--- src/rtl/adc_axis_pkg.sv ---
// adc_axis_pkg: FSM states and beat field layout shared by the ADC stream receiver.
package adc_axis_pkg;
    typedef enum logic [1:0] {IDLE, SYNC, STREAM, DRAIN} state_t;
    localparam int CNT_MSB = 63;
    localparam int CNT_LSB = 32;
    localparam int I_MSB = 31;
    localparam int I_LSB = 16;
    localparam int Q_MSB = 15;
    localparam int Q_LSB = 0;
    localparam logic [7:0] KEEP_ALL = 8'hFF;
endpackage

--- src/rtl/axis_skid_buffer_2.sv ---
// axis_skid_buffer_2: two-entry output buffer; full is a flop decode so upstream ready never sees out_ready.
module axis_skid_buffer_2 #(
    parameter int WIDTH = 65
) (
    input  logic             aclk,
    input  logic             areset,
    input  logic             push,
    input  logic [WIDTH-1:0] push_data,
    output logic             full,
    output logic [WIDTH-1:0] out_data,
    output logic             out_valid,
    input  logic             out_ready
);
    logic [WIDTH-1:0] head, tail;
    logic [1:0] occ;
    logic pop;

    assign pop = out_valid && out_ready;
    assign out_valid = occ != 2'd0;
    assign out_data = head;
    assign full = occ == 2'd2;

    // push is only ever asserted while not full, so the tail never needs a bypass
    always_ff @(posedge aclk or posedge areset) begin
        if (areset) begin
            head <= '0;
            tail <= '0;
            occ <= '0;
        end else begin
            if (pop) head <= (push && occ == 2'd1) ? push_data : tail;
            else if (push && occ == 2'd0) head <= push_data;
            if (push && occ == 2'd1 && !pop) tail <= push_data;
            occ <= occ + {1'b0, push} - {1'b0, pop};
        end
    end
endmodule

--- src/rtl/adc_axis_rx.sv ---
// adc_axis_rx: unpacks {counter, I, Q} AXIS beats into samples, checking counter continuity and frame length.
module adc_axis_rx
    import adc_axis_pkg::*;
#(
    parameter int ADC_AXI_DATA_WIDTH = 64,
    parameter int ADC_AXI_TUSER_WIDTH = 1,
    parameter int FRAME_LEN_MAX = 8192,
    parameter int STAT_WIDTH = 16
) (
    input  logic                           aclk,
    input  logic                           areset,
    input  logic [ADC_AXI_DATA_WIDTH-1:0]  s_axis_tdata,
    input  logic                           s_axis_tvalid,
    input  logic                           s_axis_tlast,
    input  logic [7:0]                     s_axis_tkeep,
    input  logic [ADC_AXI_TUSER_WIDTH-1:0] s_axis_tuser,
    output logic                           s_axis_tready,
    input  logic                           rx_enable,
    input  logic                           stat_clear,
    output logic [15:0]                    m_sample_i,
    output logic [15:0]                    m_sample_q,
    output logic [31:0]                    m_sample_cnt,
    output logic                           m_sample_valid,
    output logic                           m_sample_last,
    input  logic                           m_sample_ready,
    output logic [STAT_WIDTH-1:0]          frame_count,
    output logic [STAT_WIDTH-1:0]          gap_error_count,
    output logic [31:0]                    frame_len_last,
    output logic                           gap_error,
    output logic                           keep_error,
    output logic                           overlong_error,
    output logic                           rx_active
);
    localparam logic [STAT_WIDTH-1:0] ONE = 1;

    state_t state;
    logic full, accept, force_last, last_in, done, gap, keep_bad, unused_tuser;
    logic [31:0] cnt, expected, beats, n;
    logic [ADC_AXI_DATA_WIDTH:0] out_data;

    assign unused_tuser = ^s_axis_tuser;
    assign s_axis_tready = state != IDLE && !full;
    assign accept = s_axis_tvalid && s_axis_tready;
    assign cnt = s_axis_tdata[CNT_MSB:CNT_LSB];
    assign n = (state == SYNC) ? 32'd1 : beats + 32'd1;
    // the beat that reaches the length limit without tlast is closed as a forced last
    assign force_last = !s_axis_tlast && n == 32'(FRAME_LEN_MAX);
    assign last_in = s_axis_tlast || force_last;
    assign done = accept && last_in;
    assign gap = accept && state != SYNC && cnt != expected;
    assign keep_bad = accept && s_axis_tkeep != KEEP_ALL;
    assign rx_active = state != IDLE;

    assign m_sample_last = out_data[ADC_AXI_DATA_WIDTH];
    assign m_sample_cnt = out_data[CNT_MSB:CNT_LSB];
    assign m_sample_i = out_data[I_MSB:I_LSB];
    assign m_sample_q = out_data[Q_MSB:Q_LSB];

    axis_skid_buffer_2 #(.WIDTH(ADC_AXI_DATA_WIDTH + 1)) skid (
        .aclk,
        .areset,
        .push(accept),
        .push_data({last_in, s_axis_tdata}),
        .full,
        .out_data,
        .out_valid(m_sample_valid),
        .out_ready(m_sample_ready)
    );

    always_ff @(posedge aclk or posedge areset) begin
        if (areset) begin
            state <= IDLE;
            expected <= '0;
            beats <= '0;
        end else begin
            if (accept) begin
                expected <= cnt + 32'd1;
                beats <= n;
            end
            case (state)
                IDLE: if (rx_enable) state <= SYNC;
                SYNC: begin
                    if (done) state <= rx_enable ? SYNC : IDLE;
                    else if (accept) state <= rx_enable ? STREAM : DRAIN;
                    else if (!rx_enable) state <= IDLE;
                end
                STREAM: begin
                    if (done) state <= rx_enable ? SYNC : IDLE;
                    else if (!rx_enable) state <= DRAIN;
                end
                DRAIN: if (done) state <= IDLE;
                default: state <= IDLE;
            endcase
        end
    end

    // a clear coinciding with an event leaves that event counted once
    always_ff @(posedge aclk or posedge areset) begin
        if (areset) begin
            frame_count <= '0;
            gap_error_count <= '0;
            frame_len_last <= '0;
            gap_error <= 1'b0;
            keep_error <= 1'b0;
            overlong_error <= 1'b0;
        end else begin
            frame_count <= stat_clear ? (done ? ONE : '0) :
                           (done && frame_count != '1) ? frame_count + ONE : frame_count;
            gap_error_count <= stat_clear ? (gap ? ONE : '0) :
                               (gap && gap_error_count != '1) ? gap_error_count + ONE : gap_error_count;
            frame_len_last <= done ? n : stat_clear ? '0 : frame_len_last;
            gap_error <= gap || (gap_error && !stat_clear);
            keep_error <= keep_bad || (keep_error && !stat_clear);
            overlong_error <= (accept && force_last) || (overlong_error && !stat_clear);
        end
    end
endmodule

--- config.mk ---
export PLATFORM = ihp-sg13g2
export DESIGN_NAME = adc_axis_rx
export DESIGN_NICKNAME = d
export VERILOG_FILES = /design/src/rtl/adc_axis_pkg.sv /design/src/rtl/axis_skid_buffer_2.sv /design/src/rtl/adc_axis_rx.sv
export SDC_FILE = /design/constraint.sdc
export NUM_CORES = 1
export LEC_CHECK = 0
export BUFFER_PORTS_ARGS = -buffer_cell sg13g2_buf_2
export CAP_MARGIN = 20
export CORE_ASPECT_RATIO = 1.4
export CORE_MARGIN = 22
export CORE_UTILIZATION = 47
export CTS_CLUSTER_DIAMETER = 150
export DETAILED_ROUTE_END_ITERATION = 16
export PLACE_DENSITY = 0.77
export SKIP_CTS_REPAIR_TIMING = 1
export SKIP_LAST_GASP = 1
export SYNTH_ARGS = -nofsm -noshare
export SYNTH_HDL_FRONTEND = slang
export SYNTH_SLANG_ARGS = --single-unit
--- constraint.sdc ---
create_clock -name aclk -period 6.15 [get_ports aclk]
set_clock_uncertainty 0.2 [all_clocks]
set_input_delay 0.9225 -clock aclk [delete_from_list [all_inputs] [get_ports aclk]]
set_output_delay 0.9225 -clock aclk [all_outputs]
set_load 0.02 [all_outputs]
# Word level (Yosys, flattened, before mapping)
# Index checks and enable logic that the tools add are counted.
# W data, S select, Z words.
[op_classes] addsub=6 n_reduce_logical=34 n_eq_ne=15 mux=22
[ops] operator="$mux W65" n=3
[ops] operator="$mux W32" n=3
[ops] operator="$add A32 B1 Y32 const B" n=2
[ops] operator="$mux W16" n=4
[ops] operator="$add A16 B1 Y16 const B" n=2
[ops] operator="$eq A32 B14 Y1 const B" n=1
[ops] operator="$ne A16 B16 Y1 const B" n=2
[ops] operator="$ne A32 B32 Y1" n=1
[ops] operator="$logic_and A1 B1 Y1" n=17
[ops] operator="$mux W2" n=7
[ops] operator="$reduce_bool A2 Y1" n=6
[ops] operator="$ne A8 B8 Y1 const B" n=1
[ops] operator="$pmux W2 S4" n=1
[ops] operator="$eq A2 B2 Y1 const B" n=3
[ops] operator="$eq A2 B1 Y1 const B" n=2
[ops] operator="$logic_not A1 Y1" n=4
[ops] operator="$logic_not A2 Y1" n=2
[ops] operator="$logic_or A1 B1 Y1" n=4
[ops] operator="$mux W1" n=4
[ops] operator="$ne A2 B2 Y1 const B" n=2
[ops] operator="$ne A4 B4 Y1 const B" n=1
[ops] operator="$reduce_and A4 Y1" n=1
[ops] operator="$ne A3 B3 Y1 const B" n=1
[ops] operator="$add A2 B1 Y2" n=1
[ops] operator="2 further kinds" n=2
[totals] inputBits=80 word_cells=89 ff_bits=265 output_inout_bits=135

# Longest topological paths before layout
# Gate-level depths: netlist of the first run.
[depth] word_depth=9 mapped_depth=15 depth_no_buf=8

# Modules after synthesis
# Synthesis of the first run repeated with hierarchy kept, for this count alone.
[hier_totals] hier_cells=1542 hier_area_um2=26383.0
[by_module_without_submodules] module="adc_axis_rx" area_each_um2=13789.2 instances=1 seq_area_each_um2=6515.5 cells_each=857
[by_module_without_submodules] module="axis_skid_buffer_2" area_each_um2=12593.8 instances=1 seq_area_each_um2=6466.5 cells_each=685

# Least setup slack after synthesis of the first run
# Ideal clock, no wire load.
[synth_timing] kind="input to register" start="in s_axis_tdata[34]" end="reg expected[31]" setup_ps=128 path_buffers=2 t_required_ps=5822 path_slack_ps=3501 t_arrival_ps=2321 stages=10 cell_sequence="buf_2 > and4_1 > buf_2 > nand4_1 > nor4_2 > nand3_1 > nor2_2 > nand4_1 > xor2_1 > o21ai_1"
[synth_via] elab_chain_cells=1
[synth_rtl] item="from (decl)" line_no="adc_axis_rx.sv:12" source="input logic [ADC_AXI_DATA_WIDTH-1:0] s_axis_tdata,"
[synth_rtl] item="$add A32 B1 Y32" line_no="adc_axis_rx.sv:77" source="expected <= cnt + 32'd1;"
[synth_rtl] item="to (signal assigned)" line_no="adc_axis_rx.sv:77"
[synth_rtl] item="to (decl)" line_no="adc_axis_rx.sv:38" source="logic [31:0] cnt, expected, beats, n;"
# Every way passes these cells.
# A chain may end at the register's enable or synchronous reset.

# Worst setup path after layout of the first run
[layout_timing] start="reg beats[6]" end="reg frame_len_last[15]"
[layout_via] elab_chain_cells=7 elab_cells_between_ends=8 classes_between="add/sub (1); eq/ne (1); mux (2); reduce/logical (4)"
[layout_rtl] item="from (decl)" line_no="adc_axis_rx.sv:38"
[layout_rtl] item="from (signal assigned)" line_no="adc_axis_rx.sv:78" source="beats <= n;"
[layout_rtl] item="$add A32 B1 Y32 (*)" line_no="adc_axis_rx.sv:45" source="assign n = (state == SYNC) ? 32'd1 : beats + 32'd1;"
[layout_rtl] item="$mux W32 (*)" line_no="adc_axis_rx.sv:45"
[layout_rtl] item="$eq A32 B14 Y1" line_no="adc_axis_rx.sv:47" source="assign force_last = !s_axis_tlast && n == 32'(FRAME_LEN_MAX);"
[layout_rtl] item="$logic_and A1 B1 Y1" line_no="adc_axis_rx.sv:47"
[layout_rtl] item="$logic_or A1 B1 Y1" line_no="adc_axis_rx.sv:48" source="assign last_in = s_axis_tlast || force_last;"
[layout_rtl] item="$logic_and A1 B1 Y1" line_no="adc_axis_rx.sv:49" source="assign done = accept && last_in;"
[layout_rtl] item="$mux W32 or $reduce_bool A2 Y1 (tied branches)"
[layout_rtl] item="to (signal assigned)" line_no="adc_axis_rx.sv:111" source="frame_len_last <= done ? n : stat_clear ? '0 : frame_len_last;"
[layout_rtl] item="to (decl)" line_no="adc_axis_rx.sv:28" source="output logic [31:0] frame_len_last,"
# Mark *: on every way between the ends. The rest lies on a longest branch, timed or not.

==> results of run 1 <==
-- stage by stage --
stage / setup slack, ns / utilization / power, mW / hold slack (ns) / cell area (µm²)
6_report: 3.01 / 0.549 / 6.35 / 0.0887 / 28600
5_1_grt: 2.77 / 0.549 / 6.61 / 0.103 / 28600
4_1_cts: 3.02 / 0.549 / 6.38 / 0.0866 / 28600
2_1_floorplan: 0.344 / - / 4.30 / 0.0616 / 24900
3_5_place_dp: 2.88 / 0.509 / 4.77 / 0.0792 / 26500
3_3_place_gp: 2.93 / 0.509 / 4.72 / 0.0754 / 26500
-- power by group through the flow --
stage | sequential [mW] | clock [mW] | combinational (mW)
finish | 3.34 | 1.59 | 1.41
global route | 3.38 | 1.67 | 1.56
CTS | 3.34 | 1.61 | 1.42
detailed placement | 3.35 | 0 | 1.41
global placement | 3.34 | 0 | 1.38
floorplan | 3.46 | 0 | 0.846
-- sequential cells by signal (all words and copies together), names as in the netlist --
name / cells
beats: 32
expected: 32
frame_count: 16
frame_len_last: 32
gap_error: 1
gap_error_count: 16
keep_error: 1
overlong_error: 1
skid.occ: 2
skid.out_data: 65
skid.tail: 65
state: 2
-- cell usage after synthesis, drive strengths merged, types with 6 or more instances --
master / n / area, µm²
nand3: 41 / 372
and4: 13 / 189
a21o: 14 / 180
xnor2: 56 / 813
nor2b: 17 / 154
o21ai: 89 / 807
nand3b: 8 / 102
and3: 12 / 152
inv: 26 / 142
a221oi: 6 / 87.1
mux2: 92 / 1670
nand2: 95 / 689
nor3: 27 / 281
buf: 145 / 1350
dfrbpq: 265 / 13000
nand4: 34 / 370
and2: 75 / 680
nor4: 18 / 250
a21oi: 158 / 1440
nor2: 144 / 1050
xor2: 47 / 682
nand2b: 34 / 308
or2: 6 / 54.4
-- final cells by class --
class / count / area share
multi-input combinational: 993 / 0.364
timing repair buffer: 361 / 0.105
inverter: 26 / 0.00494
clock buffer: 50 / 0.0724
sequential: 265 / 0.454
clock inverter: 1 / 0.000190
-- metal layers --
| metal | track usage | wire [µm] | part of all wire |
|---|---|---|---|
| Metal2 | 0.230 | 27500 | 0.55 |
| Metal3 | 0.124 | 20400 | 0.41 |
| Metal4 | 0.00264 | 1750 | 0.035 |
| Metal5 | 0 | 23 | 0.00046 |
-- worst reg2reg max path, stage delays in order, from the launching register on --
cell      delay, ns
dfrbpq_1       0.26
nand4_1        0.45
nor4_2         0.46
mux2_1         0.25
a221oi_1       0.16
and4_1         0.27
a21o_2         0.15
buf_1          0.15
buf_1          0.16
buf_1          0.18
buf_1          0.19
nand2_1        0.08
o21ai_1        0.05
-- cell families (layout without fill, tap and decap cells) --
| family | after synthesis | after routing | share of synthesized area |
|---|---|---|---|
| AO/OA/AOI/OAI | 270 | 270 | 0.102 |
| XOR/XNOR | 103 | 103 | 0.0601 |
| buffers and inverters | 171 | 438 | 0.0599 |
| flip-flops | 265 | 265 | 0.522 |
| multiplexers | 92 | 92 | 0.0671 |
| AND/OR/NAND/NOR | 528 | 528 | 0.189 |
-- final timing paths --
| kind | startpoint | end | slack, ns | cells after the start |
|---|---|---|---|---|
| min in group asynchronous | areset | skid.occ[0]$_DFF_PP0_ | 0.78 | 2 |
| worst max-delay path | beats[6]$_DFFE_PP0P_ | frame_len_last[15]$_DFFE_PP0P_ | 3.01 | 12 |
| worst max register to register | beats[6]$_DFFE_PP0P_ | frame_len_last[15]$_DFFE_PP0P_ | 3.01 | 12 |
| worst min register to register | skid.tail[44]$_DFFE_PP0P_ | skid.tail[44]$_DFFE_PP0P_ | 0.09 | 2 |
| max in group asynchronous | areset | skid.out_data[48]$_DFFE_PP0P_ | 3.53 | 8 |
| worst min-delay path | skid.tail[44]$_DFFE_PP0P_ | skid.tail[44]$_DFFE_PP0P_ | 0.09 | 2 |
==> results.cfg, run 1 <==
[global_routing]
grt_pass1_vias = 10900
grt_pass1_wl_mm = 76.4
grt_max_degree = 9
grt.total_usage = 0.0859
antenna_found_initial = 0
gr-total-overflow = 0

[timing]
maxSlewViolCount = 0
slew_headroom = 0.779
fin_crit_sh = 0.511
finalHoldViolCount = 0
period_needed_ns = 3.14
worst_pin_slew_ns = 0.555
fmax_ghz = 0.318
tns_ns = 0
drv_fanout = 0
rsz0062_at_grt = no
setup_viol = 0

[power]
p_comb_frac = 0.222
power.switching_mw = 1.56
power.internal_mw = 4.78
seq_power_share = 0.526
p_per_area_nw_per_um2 = 222
ir_drop_uv = 2860
swShare = 0.246
p_clk_frac = 0.251
p_leak_nw = 1660

[floorplan]
num_rows = 71
ioPinCount = 215
die_height_um = 316
n_tap_cell = 0
core_area_um2 = 52200
initial_core_util = 0.477
chipWidth_um = 238
die_area_um2 = 75400

[cells_and_area]
layout_common_cells = dfrbpq_1, buf_2, a21oi_1
fillers = 2779
finalNetCount = 1770
regArea_um2 = 13000
multi_input_area_um2 = 10400
stdcell_count = 1696
num_antenna_cells = 0
drive_gt1_frac = 0.163
mostFrequentLayoutCell = dfrbpq_1
area_growth_pct = 15.0

[clock_tree]
clk_latency_ns = 0.31
cts_buffers = 43
clockBufferDepth = 3
cts_tree = done
path_clk_slew_ns = 0.03
root_buffer = buf_8
htreeDepth = 3
numClockSinks = 265

[critical_path]
worst-path-buf-inv = 4
crit_arrival_ns = 3.12
slowest_stage = nor4_2
path_class = register to register
cpMostUsedCell = buf_1
required_ns = 6.12
path_max_fanout = 8
max_stage_delay_ns = 0.46
path_cells = nand4_1 -> nor4_2 -> mux2_1 -> a221oi_1 -> and4_1 -> a21o_2 -> buf_1 -> buf_1 -> buf_1 -> buf_1 -> nand2_1 -> o21ai_1
crit_family = simple AND/OR/NAND/NOR gates
startpoint_type = register
endpoint_kind = register

[yosys]
synth_ff_type = dfrbpq_1
yosysUniqueCellTypes = 35
syn_avg_cell_area_um2 = 17.4
synth_cells = 1429
syn_nets = 1509
synth_seq_area_share = 0.522
netlist_area_um2 = 24900
synth.ff_latch_count = 265
yosysWarnings = 1

[drt]
dr.first_iter.drc_count = 565
viasPerCell = 6.35
post-route-drc-count = 0
first_pass_iters = 4
routed_wl_mm = 49.7
num_vias = 10800
drt-wirelength-per-cell_um = 29.3
ant_nets = 0

[placed_design]
place_congestion = 0.562
io_buffers = 213
dp_hpwl_mm = 39.0
placedCellCount = 1645

[run_status]
status = complete, no violations

[run]
drv_cap = 0

[hold_path]
hp-class = register to register
Note: power is estimated with default switching activity, not from simulation.
==> run 2: changes to the inputs <==
--- a/config.mk
+++ b/config.mk
@@ -5,6 +5,7 @@
 export SDC_FILE = /design/constraint.sdc
 export NUM_CORES = 1
 export LEC_CHECK = 0
+export ABC_AREA = 1
 export BUFFER_PORTS_ARGS = -buffer_cell sg13g2_buf_2
 export CAP_MARGIN = 20
 export CORE_ASPECT_RATIO = 1.4
@@ -12,7 +13,7 @@
 export CORE_UTILIZATION = 47
 export CTS_CLUSTER_DIAMETER = 150
 export DETAILED_ROUTE_END_ITERATION = 16
-export PLACE_DENSITY = 0.77
+export PLACE_DENSITY = 0.78
 export SKIP_CTS_REPAIR_TIMING = 1
 export SKIP_LAST_GASP = 1
 export SYNTH_ARGS = -nofsm -noshare
==> constraint.sdc (replaced) <==
create_clock -name aclk -period 3.03 [get_ports aclk]
set_clock_uncertainty 0.2 [all_clocks]
set_input_delay 0.4545 -clock aclk [delete_from_list [all_inputs] [get_ports aclk]]
set_output_delay 0.4545 -clock aclk [all_outputs]
set_load 0.02 [all_outputs]
==> run 2 against run 1 <==
The flow now finishes with violations (negative setup slack); routed wire length grew 2.9%; worst setup slack lost 3.1 ns; clock power is 100% higher; die area is 6.7% lower; largest power group unchanged; highest routed layer unchanged.
==> results.cfg, run 2 <==
[critical_path]
r2r_cells = 22
crit_family = simple AND/OR/NAND/NOR gates
cp.depth = 22
endpoint_kind = register
max_stage_delay_ns = 0.21
path_cells = buf_2 -> nand3_1 -> nor3_2 -> nand4_1 -> nor3_2 -> nand4_1 -> nor3_2 -> nand4_1 -> nor3_2 -> nand4_1 -> o21ai_1 -> nand3_1 -> nand2_2 -> nor2_2 -> nand2_2 -> nand2_2 -> nand2_1 -> buf_8 -> buf_1 -> buf_4 -> nand3_1 -> o21ai_1
required_ns = 3.01
crit_arrival_ns = 3.12
worst-path-buf-inv = 4
slowest_stage = nor3_2
path_class = register to register
startpoint_type = register
path_max_fanout = 7
r2r_slack_ns = -0.11

[clock_tree]
htreeDepth = 3
numClockSinks = 265
clockBufferDepth = 3
root_buffer = buf_8
cts_tree = done
path_clk_slew_ns = 0.03
cts_buffers = 43
clk_latency_ns = 0.31

[yosys]
synth.most_common_cell = dfrbpq_1
syn_nets = 1477
yosysUniqueCellTypes = 30
yosysWarnings = 1
synth_ff_type = dfrbpq_1
syn_avg_cell_area_um2 = 16.4
synth_cells = 1397
synth_top_area_frac = 0.567
synth_seq_area_share = 0.567
synth.area.top_cells = dfrbpq_1, nand2_1, o21ai_1
netlist_area_um2 = 22900
synth_top_area_cell = dfrbpq_1
synthTopCellsByCount = dfrbpq_1, nand2_1, inv_1
synth.ff_latch_count = 265

[drt]
drt-wirelength-per-cell_um = 27.7
post-route-drc-count = 0
dr_wl_metal3_mm = 21.4
first_pass_iters = 6
viasPerCell = 6.13
routed_wl_mm = 51.1
dr.first_iter.drc_count = 666
wl_metal4_mm = 2.00
wl_metal2_mm = 27.7
ant_nets = 0
num_vias = 11300

[placed_design]
io_buffers = 213
dp_hpwl_mm = 39.5
place_congestion = 0.572

[run]
drv_cap = 0

[cells_and_area]
finalNetCount = 1920
layout_common_cells = dfrbpq_1, buf_1, buf_2
drive_gt1_frac = 0.189
area_growth_pct = 24.4
final_util = 0.595
num_antenna_cells = 0
mostFrequentLayoutCell = dfrbpq_1

[floorplan]
ioPinCount = 215
chipWidth_um = 231
die_area_um2 = 70400
n_tap_cell = 0
initial_core_util = 0.478
num_rows = 68
core_area_um2 = 47900
die_height_um = 305

[global_routing]
gr-total-overflow = 0
grt.total_usage = 0.0925
grt_pass1_vias = 11100
grt_max_degree = 9
grt_pass1_wl_mm = 77.0
antenna_found_initial = 0

[hold_path]
hp-class = register to register
hold-path-cell-count = 2

[power]
ir_drop_uv = 7540
p_per_area_nw_per_um2 = 462
p_leak_nw = 1410

[timing]
rsz0062_at_grt = yes
maxSlewViolCount = 0
fmax_ghz = 0.318
finalHoldViolCount = 0
fin_crit_sh = 1.04
drv_fanout = 0
setup_viol = 45
slew_headroom = 0.889
period_needed_ns = 3.14
tns_ns = -2.57
fin_ws_ns = -0.114
timing.hold.ws_ns = 0.0918
worst_pin_slew_ns = 0.279

[run_status]
failed_checks = negative setup slack
status = finished, violations left
run 2: changes by cell type in the layout (fill, tap and decap cells not counted), sizes merged, moves of 54 or more:
| cell | change |
|---|---|
| and2 | -74 |
| mux2 | -54 |
| nand2 | +143 |
| a21oi | -101 |
| nor2 | -70 |
| a22oi | +63 |
| inv | +140 |
| buf | +120 |
| nand3 | +85 |
run 2: final cells by class:
class / instances / area, µm²
Inverter: 166 / 918
Multi-Input combinational cell: 883 / 8460
Fill cell: 2431 / 19400
Timing Repair Buffer: 481 / 4070
Sequential cell: 265 / 13000
Clock inverter: 1 / 5.44
Clock buffer: 50 / 2070
run 2: through the flow:
| step | power, mW | cell area [µm²] | std cells | setup WS [ns] |
|---|---|---|---|---|
| after CTS | 13.0 | 27900 | 1790 | -0.0211 |
| final | 13.2 | 28500 | 1846 | -0.114 |
| after floorplan | 8.60 | 22900 | 1397 | -0.0721 |
| after detailed placement | 9.78 | 25800 | 1739 | -0.0387 |
| after global placement | 9.66 | 25800 | 1739 | -0.000460 |
| after global routing | 13.7 | 28500 | 1846 | -0.321 |
run 2: metal layers:
metal   GRT usage  part of all wire  vias up
Metal4    0.00323             0.039        2
Metal2      0.242              0.54     5250
Metal1          -                 -     5758
Metal5          0          0.000078        -
Metal3      0.137              0.42      305
run 2: worst paths after layout:
kind	from	end
max	beats[0]$_DFFE_PP0P_	frame_len_last[29]$_DFFE_PP0P_
min	skid.tail[32]$_DFFE_PP0P_	skid.tail[32]$_DFFE_PP0P_
max reg2reg	beats[0]$_DFFE_PP0P_	frame_len_last[29]$_DFFE_PP0P_
min reg2reg	skid.tail[32]$_DFFE_PP0P_	skid.tail[32]$_DFFE_PP0P_
max in group asynchronous	areset	skid.out_data[4]$_DFFE_PP0P_
min in group asynchronous	areset	beats[12]$_DFFE_PP0P_
run 2: worst min-delay path, stage by stage (launching register included):
cell and delay [ns]:
dfrbpq_1 0.18, nand2_1 0.04, o21ai_1 0.04
run 2: cell families (layout without fill, tap and decap cells):
family | Yosys count | in the layout | synth area share
AND/OR/NAND/NOR | 540 | 540 | 0.198
buffers and inverters | 249 | 698 | 0.0692
AO/OA/AOI/OAI | 265 | 265 | 0.111
flip-flops | 265 | 265 | 0.567
multiplexers | 38 | 38 | 0.0301
XOR/XNOR | 40 | 40 | 0.0254
run 2: power by group:
part | internal (mW) | switching, mW | total [mW]
Sequential | 6.40 | 0.428 | 6.83
Combinational | 1.23 | 1.86 | 3.08
Clock | 2.18 | 1.07 | 3.24
Total | 9.80 | 3.35 | 13.2
==> run 3: changes to the inputs <==
--- a/config.mk
+++ b/config.mk
@@ -13,9 +13,12 @@
 export CORE_UTILIZATION = 47
 export CTS_CLUSTER_DIAMETER = 150
 export DETAILED_ROUTE_END_ITERATION = 16
-export PLACE_DENSITY = 0.78
+export GPL_TIMING_DRIVEN = 0
+export MAX_ROUTING_LAYER = Metal4
+export PLACE_DENSITY = 0.77
 export SKIP_CTS_REPAIR_TIMING = 1
 export SKIP_LAST_GASP = 1
 export SYNTH_ARGS = -nofsm -noshare
 export SYNTH_HDL_FRONTEND = slang
+export SYNTH_HIERARCHICAL = 1
 export SYNTH_SLANG_ARGS = --single-unit
==> run 3 against run 2 <==
The flow still finishes with violations (negative setup slack); non-clock buffer count grew 16; first-iteration DRC count grew 18%; global-route usage grew 4.4 points; count of clock-buffer cells in the layout is the same; synthesized area grew 8.5%; register-to-register slack lost 0.42 ns; maximum frequency shrank 12%; critical endpoint is now frame_len_last[12]$_DFFE_PP0P_; largest cell class unchanged.
==> results.cfg, run 3 <==
[run_status]
status = finished, violations left
failed_checks = negative setup slack

[critical_path]
r2r_cells = 30
path_max_fanout = 8
rr_endpoint = frame_len_last[12]$_DFFE_PP0P_
slowest_stage = dfrbpq_2
path_class = register to register
endpoint_kind = register
endpoint = frame_len_last[12]$_DFFE_PP0P_
max_stage_delay_ns = 0.20
startpoint = beats[0]$_DFFE_PP0P_
required_ns = 3.00
crit_arrival_ns = 3.53
r2r_slack_ns = -0.53
reg2reg_from = beats[0]$_DFFE_PP0P_
startpoint_type = register

[global_routing]
use_metal3 = 0.141
grt.total_usage = 0.137
grt_pass1_wl_mm = 86.5
grt_pass1_vias = 12200
use_metal2 = 0.266
antenna_found_initial = 0
grt.busiest_layer = Metal2
grt_max_degree = 11
gr-total-overflow = 0
metal4_usage = 0.00264

[cells_and_area]
final_util = 0.598
area_growth_pct = 25.1
num_antenna_cells = 0
layout_common_cells = nand2_1, dfrbpq_1, inv_1
finalNetCount = 2184
mostFrequentLayoutCell = nand2_1
drive_gt1_frac = 0.209

[power]
p_leak_nw = 1550
p_total_mw = 13.8
p_per_area_nw_per_um2 = 445
ir_drop_uv = 10000

[run]
drv_cap = 0

[yosys]
syn_nets = 1724
synth_top_area_frac = 0.522
synth_top_area_cell = dfrbpq_1
synth.ff_latch_count = 265
yosysUniqueCellTypes = 29
synth_cells = 1644
synth.most_common_cell = nand2_1
synthTopCellsByCount = nand2_1, dfrbpq_1, inv_1
syn_avg_cell_area_um2 = 15.1
synth_seq_area_share = 0.522
yosysWarnings = 4
netlist_area_um2 = 24900
synth_ff_type = dfrbpq_1
synth.area.top_cells = dfrbpq_1, nand2_1, nand3_1

[clock_tree]
clk_latency_ns = 0.31
cts_buffers = 43
htreeDepth = 3
cts_tree = done
clockBufferDepth = 3
path_clk_slew_ns = 0.03
numClockSinks = 265
root_buffer = buf_8

[drt]
viasPerCell = 6.07
post-route-drc-count = 0
wl_metal2_mm = 31.4
routed_wl_mm = 58.9
wl_metal4_mm = 3.36
ant_nets = 0
drt-wirelength-per-cell_um = 27.9
dr.first_iter.drc_count = 784
dr_wl_metal3_mm = 24.2
num_vias = 12800
first_pass_iters = 4

[floorplan]
n_tap_cell = 0
chipWidth_um = 238
core_area_um2 = 52000
initial_core_util = 0.478
die_height_um = 316
num_rows = 71
ioPinCount = 215
die_area_um2 = 75300

[placed_design]
place_congestion = 0.705
dp_hpwl_mm = 45.0
io_buffers = 213

[timing]
fmax_ghz = 0.281
drv_fanout = 0
setup_viol = 56
period_needed_ns = 3.56
worst_pin_slew_ns = 0.351
maxSlewViolCount = 0
finalHoldViolCount = 0
slew_headroom = 0.860
fin_ws_ns = -0.533
timing.hold.ws_ns = 0.0882
fin_crit_sh = 1.18
rsz0062_at_grt = yes

[hold_path]
hp-class = register to register
## run 3: power breakdown
group	internal (mW)	switching (mW)
Combinational	1.59	2.16
Sequential	6.41	0.421
Clock	2.18	1.09
Total	10.2	3.66
## run 3: worst min-delay path by stage
stage               cells after the start                         to                       from
floorplan                               2  skid/tail[10]$_DFFE_PP0P_  skid/tail[10]$_DFFE_PP0P_
global placement                        2  skid/tail[34]$_DFFE_PP0P_  skid/tail[34]$_DFFE_PP0P_
detailed placement                      2   overlong_error$_DFF_PP0_   overlong_error$_DFF_PP0_
CTS                                     2  skid/tail[50]$_DFFE_PP0P_  skid/tail[50]$_DFFE_PP0P_
global route                            2   overlong_error$_DFF_PP0_   overlong_error$_DFF_PP0_
finish                                  2  skid/tail[14]$_DFFE_PP0P_  skid/tail[14]$_DFFE_PP0P_
## run 3: final cells by class
type	count	area, µm²
inverter	247	1380
fill	2625	20900
multi-input combinational	1050	9210
timing repair buffer	417	3900
buffer	80	1550
clock inverter	1	5.44
sequential	265	13000
clock buffer	50	2070
## run 3: layer usage
layer / vias up / share of wire
Metal2: 5902 / 0.53
Metal1: 6370 / -
Metal5: - / 0
Metal4: 0 / 0.057
Metal3: 529 / 0.41
## run 3: logic make-up after synthesis
kind of cell / after synthesis / share of synthesized area
DFF: 265 / 0.522
xor gates and xnor gates: 34 / 0.0199
buffers and inverters: 329 / 0.115
AOI/OAI and AO/OA: 207 / 0.0783
and+or+nand+nor: 809 / 0.264
## run 3: through the flow
stage	TNS [ns]	instances	instance area (µm²)	setup slack [ns]
after floorplan	-0.0427	1644	24900	-0.0427
after global placement	-37.09	1857	26800	-0.749
after detailed placement	-60.32	1979	27700	-1.18
after CTS	-61.85	2030	29800	-1.22
after global routing	-40.05	2110	31100	-0.809
final	-25.22	2110	31100	-0.533
## run 3: critical path, delay by kind of cell (launching register included)
family | cells | cell delay (ns)
AOI/OAI and AO/OA | 1 | 0.05
DFF | 1 | 0.20
and+or+nand+nor | 19 | 1.99
buffers and inverters | 10 | 0.98
